[config.mk]
export PLATFORM = asap7
export DESIGN_NAME = serial_sub_n_flat
export DESIGN_NICKNAME = d
export VERILOG_FILES = /design/src/rtl/serial_sub_n_if.sv /design/src/rtl/serial_sub_n.sv /design/src/flat_wrapper.sv
export SDC_FILE = /design/constraint.sdc
export NUM_CORES = 1
export LEC_CHECK = 0
export BUFFER_PORTS_ARGS = -buffer_cell BUFx2_ASAP7_75t_R
export CORE_ASPECT_RATIO = 1.2
export CORE_MARGIN = 2
export CORE_UTILIZATION = 50
export CORNER = WC
export CTS_CLUSTER_DIAMETER = 5
export DETAILED_ROUTE_END_ITERATION = 10
export GPL_ROUTABILITY_DRIVEN = 0
export HOLD_SLACK_MARGIN = 15.0
export PLACE_DENSITY = 0.77
export SKIP_CTS_REPAIR_TIMING = 1
export SYNTH_ARGS = -nofsm -noshare
export SYNTH_HDL_FRONTEND = slang
export SYNTH_SLANG_ARGS = --single-unit
[constraint.sdc]
# times in ps, capacitances in fF
create_clock -name clk -period 330 [get_ports clk]
set_input_delay 0 -clock clk [delete_from_list [all_inputs] [get_ports clk]]
set_output_delay 0 -clock clk [all_outputs]
set_load 0.5 [all_outputs]
[src/rtl/serial_sub_n_if.sv]
// rtl/serial_sub_n_if.sv - handshake and operand/result bundle for serial_sub_n
interface serial_sub_n_if #(
  parameter int WIDTH = 8
);
  logic             start;
  logic             mode;
  logic [WIDTH-1:0] a;
  logic [WIDTH-1:0] b;
  logic             busy;
  logic             done;
  logic [WIDTH-1:0] result;
  logic             borrow_out;
  logic             overflow;

  modport master (
    output start, mode, a, b,
    input  busy, done, result, borrow_out, overflow
  );

  modport slave (
    input  start, mode, a, b,
    output busy, done, result, borrow_out, overflow
  );
endinterface

[src/rtl/serial_sub_n.sv]
// rtl/serial_sub_n.sv - bit-serial WIDTH-bit add/subtract unit, LSB first
module serial_sub_n #(
  parameter int WIDTH = 8
) (
  input  logic          clk,
  input  logic          rst_n,
  serial_sub_n_if.slave bus
);
  localparam int CW = $clog2(WIDTH) + 1;
  localparam logic [CW-1:0] LAST_BIT = CW'(WIDTH - 1);

  typedef enum logic [1:0] {IDLE, RUN, DONE} state_t;

  state_t           state_q, state_d;
  logic [WIDTH-1:0] a_sh_q, a_sh_d;
  logic [WIDTH-1:0] b_sh_q, b_sh_d;
  logic [WIDTH-1:0] sum_sh_q, sum_sh_d;
  logic             mode_q, mode_d;
  logic             bw_q, bw_d;
  logic [CW-1:0]    cnt_q, cnt_d;
  logic [WIDTH-1:0] result_q, result_d;
  logic             bo_q, bo_d;
  logic             ov_q, ov_d;

  logic             ai, bi, bit_v, bout;
  logic [WIDTH-1:0] sum_next;

  // State register plus all datapath flops; everything clears on reset
  always_ff @(posedge clk or negedge rst_n) begin
    if (!rst_n) begin
      state_q  <= IDLE;
      a_sh_q   <= '0;
      b_sh_q   <= '0;
      sum_sh_q <= '0;
      mode_q   <= 1'b0;
      bw_q     <= 1'b0;
      cnt_q    <= '0;
      result_q <= '0;
      bo_q     <= 1'b0;
      ov_q     <= 1'b0;
    end else begin
      state_q  <= state_d;
      a_sh_q   <= a_sh_d;
      b_sh_q   <= b_sh_d;
      sum_sh_q <= sum_sh_d;
      mode_q   <= mode_d;
      bw_q     <= bw_d;
      cnt_q    <= cnt_d;
      result_q <= result_d;
      bo_q     <= bo_d;
      ov_q     <= ov_d;
    end
  end

  // Next state and the shared 1-bit adder/subtractor cell
  always_comb begin
    state_d  = state_q;
    a_sh_d   = a_sh_q;
    b_sh_d   = b_sh_q;
    sum_sh_d = sum_sh_q;
    mode_d   = mode_q;
    bw_d     = bw_q;
    cnt_d    = cnt_q;
    result_d = result_q;
    bo_d     = bo_q;
    ov_d     = ov_q;

    ai       = a_sh_q[0];
    bi       = b_sh_q[0];
    bit_v    = ai ^ bi ^ bw_q;
    // Same flop carries the borrow (sub) or the carry (add)
    bout     = mode_q ? ((ai & bi) | (bw_q & (ai ^ bi)))
                      : ((~ai & bi) | (~(ai ^ bi) & bw_q));
    sum_next = {bit_v, sum_sh_q[WIDTH-1:1]};

    case (state_q)
      IDLE, DONE: begin
        state_d = IDLE;
        // DONE accepts start as well, so back-to-back ops lose no cycle
        if (bus.start) begin
          a_sh_d  = bus.a;
          b_sh_d  = bus.b;
          mode_d  = bus.mode;
          bw_d    = 1'b0;
          cnt_d   = '0;
          state_d = RUN;
        end
      end
      RUN: begin
        a_sh_d   = a_sh_q >> 1;
        b_sh_d   = b_sh_q >> 1;
        sum_sh_d = sum_next;
        bw_d     = bout;
        cnt_d    = cnt_q + CW'(1);
        if (cnt_q == LAST_BIT) begin
          // Visible outputs only move here; overflow is carry-in vs carry-out of MSB
          result_d = sum_next;
          bo_d     = bout;
          ov_d     = bw_q ^ bout;
          state_d  = DONE;
        end
      end
      default: state_d = IDLE;
    endcase
  end

  assign bus.busy       = (state_q == RUN);
  assign bus.done       = (state_q == DONE);
  assign bus.result     = result_q;
  assign bus.borrow_out = bo_q;
  assign bus.overflow   = ov_q;
endmodule
[src/flat_wrapper.sv]
// flat-port wrapper written by rule: the top's interface ports become plain ports
module serial_sub_n_flat 
#(
  parameter int WIDTH = 8
)
  (clk, rst_n, bus_start, bus_mode, bus_a, bus_b, bus_busy, bus_done, bus_result, bus_borrow_out, bus_overflow);
  serial_sub_n_if #(.WIDTH(WIDTH)) bus_i ();
  input  logic clk;
  input  logic rst_n;
  input wire logic [$bits(bus_i.start)-1:0] bus_start;
  input wire logic [$bits(bus_i.mode)-1:0] bus_mode;
  input wire logic [$bits(bus_i.a)-1:0] bus_a;
  input wire logic [$bits(bus_i.b)-1:0] bus_b;
  output wire logic [$bits(bus_i.busy)-1:0] bus_busy;
  output wire logic [$bits(bus_i.done)-1:0] bus_done;
  output wire logic [$bits(bus_i.result)-1:0] bus_result;
  output wire logic [$bits(bus_i.borrow_out)-1:0] bus_borrow_out;
  output wire logic [$bits(bus_i.overflow)-1:0] bus_overflow;
  assign bus_i.start = bus_start;
  assign bus_i.mode = bus_mode;
  assign bus_i.a = bus_a;
  assign bus_i.b = bus_b;
  assign bus_busy = bus_i.busy;
  assign bus_done = bus_i.done;
  assign bus_result = bus_i.result;
  assign bus_borrow_out = bus_i.borrow_out;
  assign bus_overflow = bus_i.overflow;
  serial_sub_n #(.WIDTH(WIDTH)) u_core (.clk(clk), .rst_n(rst_n), .bus(bus_i));
endmodule
==> summary.md <==
| Metric | Value |
|---|---|
| Area of the multi-input gates | `9.59 sq um` |
| Total CTS buffers | `5` |
| Drt first pass iters | `4` |
| Leakage Power | `360 nW` |
| Top cells by area, synth | `DFFASRHQNx1 55%, AO32x1 6.6%, AO21x1 5.9%, INVx1 4.8%, OA21x2 3.6%` |
| Worst hold-check path type | `input port to register` |
| Switching fraction of total power | `35.3%` |
| Effective utilization at floorplan | `a little over half` |
| Number of max-cap violations | `0` |
| Synth top area share | `about 55%` |
| Sequential Power Share | `39.5%` |
| DR DRC count | `0` |
| N_diodes | `0` |
| Worst VDD drop | `0.00358 V` |
| Final setup violation count | `12` |
| Total GRT Usage | `4.73%` |
| Reg2reg path depth | `5` |
| Grt total ovfl | `0` |
| Power per cell area | `between 10000 and 15000 nW/um^2` |
| Clk network pwr share | `10.0%` |
| Sequential area share after synthesis | `between 50% and 60%` |
| Root buf cell | `BUFx2` |
| Fin Clk Skew | `roughly 9.7 ps` |
| Adder-Cell Fraction of Synth Area | `0.468%` |
| HPWL Detailed | `384 um` |
| Violated checks | `setup timing` |
| Critical path class | `register to register` |
| Required time worst endpoint | `just under 400 ps` |
| Die X | `10.8 um` |
| Leading area contributor after synthesis | `DFFASRHQNx1` |
| Hold Path Sink | `u_core.b_sh_q[3]` |
| Critical Path End Type | `register` |
| Post-synthesis sequential element count | `just over 40` |
| Xor and xnor fraction of the mapped netlist area | `roughly 1.7%` |
| # nets final | `343` |
| Switch Pwr | `201 uW` |
| Fillcell total | `282` |
| R2r endpoint | `u_core.bw_q` |
| Slew Viols, Final | `0` |
| CTS Sinks | `41` |
| Via/cell ratio | `just under 6` |
| Fin Setup TNS | `-14.0 ps` |
| Worst skew pair latency | `81 ps` |
| Post-Syn Instances | `181` |
| RR Startpoint | `u_core.state_q[0]` |
| Ys flop type | `DFFASRHQNx1` |
| IO Pins | `32` |
| Slowest cell on the critical path | `DFFASRHQNx1` |
| P&R area growth vs syn | `39.1%` |
| Outcome | `complete, but fails checks` |
| Slew HR | `56.4%` |
| Compound-cell area share of the yosys netlist | `20.3%` |
| Core Rows | `29` |
| Final wirelength | `609 um` |
| DRT iter0 DRCs | `29` |
| Simple-Gate Fraction of Synth Area | `11.5%` |
| Mean area per synthesized cell | `approximately 0.16 sq um` |
| CTS tree | `done` |
| Largest family of logic cells by synthesized area | `compound AO/OA/AOI/OAI gates` |
| Max Clock Freq | `roughly 3.0 GHz` |
| First-pass GRT wire length | `slightly above 800 um` |
| WHS | `roughly 20 ps` |
| Die Y | `12.2 um` |
| Internal | `368 uW` |
| Vias in the first global route | `1763` |
| Largest net degree at the start of global routing | `22` |
| Worst path max stage delay | `122 ps` |
| Via Count | `2209` |
| Final Hold Fails | `0` |
| Yosys cell types | `27` |
| Unrepaired setup endpoints after global routing | `yes` |
| Core area | `52.9 sq um` |
| R2R Setup Slk | `-2 ps` |
| Worst slack at placement | `7.39 ps` |
| Combinational fraction of design power | `50.5%` |
| Asr flop ratio synth | `100%` |
| Period utilization | `101%` |
| Crit path arrival time | `387 ps` |
| Clk slew on worst S/H paths | `56 ps` |
| YS warnings | `1` |
| CP Cell Sequence | `BUFx3 > NAND2x1 > OA21x2 > BUFx6f > AO21x1` |
| Routed Antenna Nets | `0` |
| Share of cells above drive strength 1 | `43.7%` |
| Tmin final | `332 ps` |
| End-of-flow core utilization | `73.9%` |
| Die area | `132 sq um` |
| Hold Crit Depth | `5` |
| Crit path launch type | `register` |
| Longest Clk Path Bufs | `2` |
| CTS H-tree depth | `2` |
| Worst Max-Slew Pin Slew | `139 ps` |
| I/O Buffers | `31` |
| Sequential cell area | `15.5 sq um` |
| Hold_sp | `bus_b[3]` |
| Wirelength per Cell | `between 1.5 and 2 um` |
| Post-synthesis cell area | `28.1 sq um` |
| Post-route setup slack | `-2.19 ps` |
| Highest net fanout along the worst path | `8` |
per-stage QoR:
step / power (mW) / cells / cell area [sq um]
finish: 0.569 / 381 / 39.0
global route: 0.591 / 381 / 39.0
CTS: 0.546 / 316 / 34.0
detailed placement: 0.492 / 309 / 33.4
global placement: 0.487 / 309 / 33.4
floorplan: 0.449 / 221 / 29.9
critical path: cells and delay by family, from the launching register on:
kind / cells / cell delay [ps]
flops: 1 / 122
compound gates: 2 / 77
buf+inv: 2 / 84
simple gates: 1 / 21
cell usage after synthesis, drive strengths merged, types with 3 or more instances:
library cell / count
AND2: 5
AND3: 9
AO21: 20
AO32: 16
AOI21: 8
BUF: 12
DFFASRHQN: 41
INV: 34
NAND2: 11
NOR2: 3
OA21: 10
final cells by class:
cell class	count	share of cell area, %
multi-input combinational	93	24.6
tie	41	4.59
timing repair buffer	104	20.0
sequential	41	39.8
clock buffer	7	1.57
timing repair inverter	3	0.859
tap	58	4.33
inverter	34	4.26
cells by family (layout without fill, tap and decap cells):
group / Yosys count / count (layout)
compound gates: 55 / 55
buf+inv: 46 / 148
flops: 41 / 41
simple gates: 34 / 34
xor+xnor: 3 / 3
fa+ha+maj: 1 / 1
other cells: 1 / 41
worst max-delay path by stage:
stage                     cells after the start  slack (ps)                   end              start
after floorplan                               5          -4  u_core.bus.result[1]    u_core.cnt_q[0]
after global placement                        5          15      u_core.a_sh_q[3]  u_core.state_q[0]
after detailed placement                      5           7       u_core.cnt_q[0]  u_core.state_q[0]
after CTS                                     5       -0.05      u_core.b_sh_q[3]  u_core.state_q[0]
after global routing                          6          -6  u_core.bus.result[5]  u_core.state_q[0]
final                                         5          -2           u_core.bw_q  u_core.state_q[0]
placed cells by master (no fill, tap or decap), drive strengths merged, types with 2 or more instances in the layout:
master,netlist,layout
BUF,12,111
INV,34,37
AND2,5,5
OR3,2,2
NAND2,11,11
AO21,20,20
TIEHI,1,41
OR4,2,2
NOR2,3,3
OA21,10,10
AOI21,8,8
AND3,9,9
DFFASRHQN,41,41
AO32,16,16
XNOR2,2,2
sequential cells by signal, summed over array words and instances (netlist names):
register,flops
u_core.state_q,2
u_core.bw_q,1
u_core.cnt_q,4
u_core.b_sh_q,8
u_core.bus.borrow_out,1
u_core.a_sh_q,8
u_core.bus.result,8
u_core.mode_q,1
u_core.bus.overflow,1
u_core.sum_sh_q,7
per-layer routing:
metal | GRT usage, % | routed length [um] | vias to the layer above
M7 | 0 | 0 | -
M6 | 0 | 0 | 0
M5 | 1.79 | 31 | 0
M4 | 1.89 | 65 | 22
M3 | 9.89 | 319 | 166
M2 | 9.47 | 193 | 1180
M1 | - | - | 841
power groups by stage:
stage / Sequential, mW / Clock, mW / Combinational (mW)
final: 0.225 / 0.0570 / 0.288
after CTS: 0.225 / 0.0570 / 0.264
after global placement: 0.228 / 0 / 0.259
after floorplan: 0.231 / 0 / 0.218
after detailed placement: 0.229 / 0 / 0.263
after global routing: 0.228 / 0.0602 / 0.303
(Power assumes the default switching activity.)
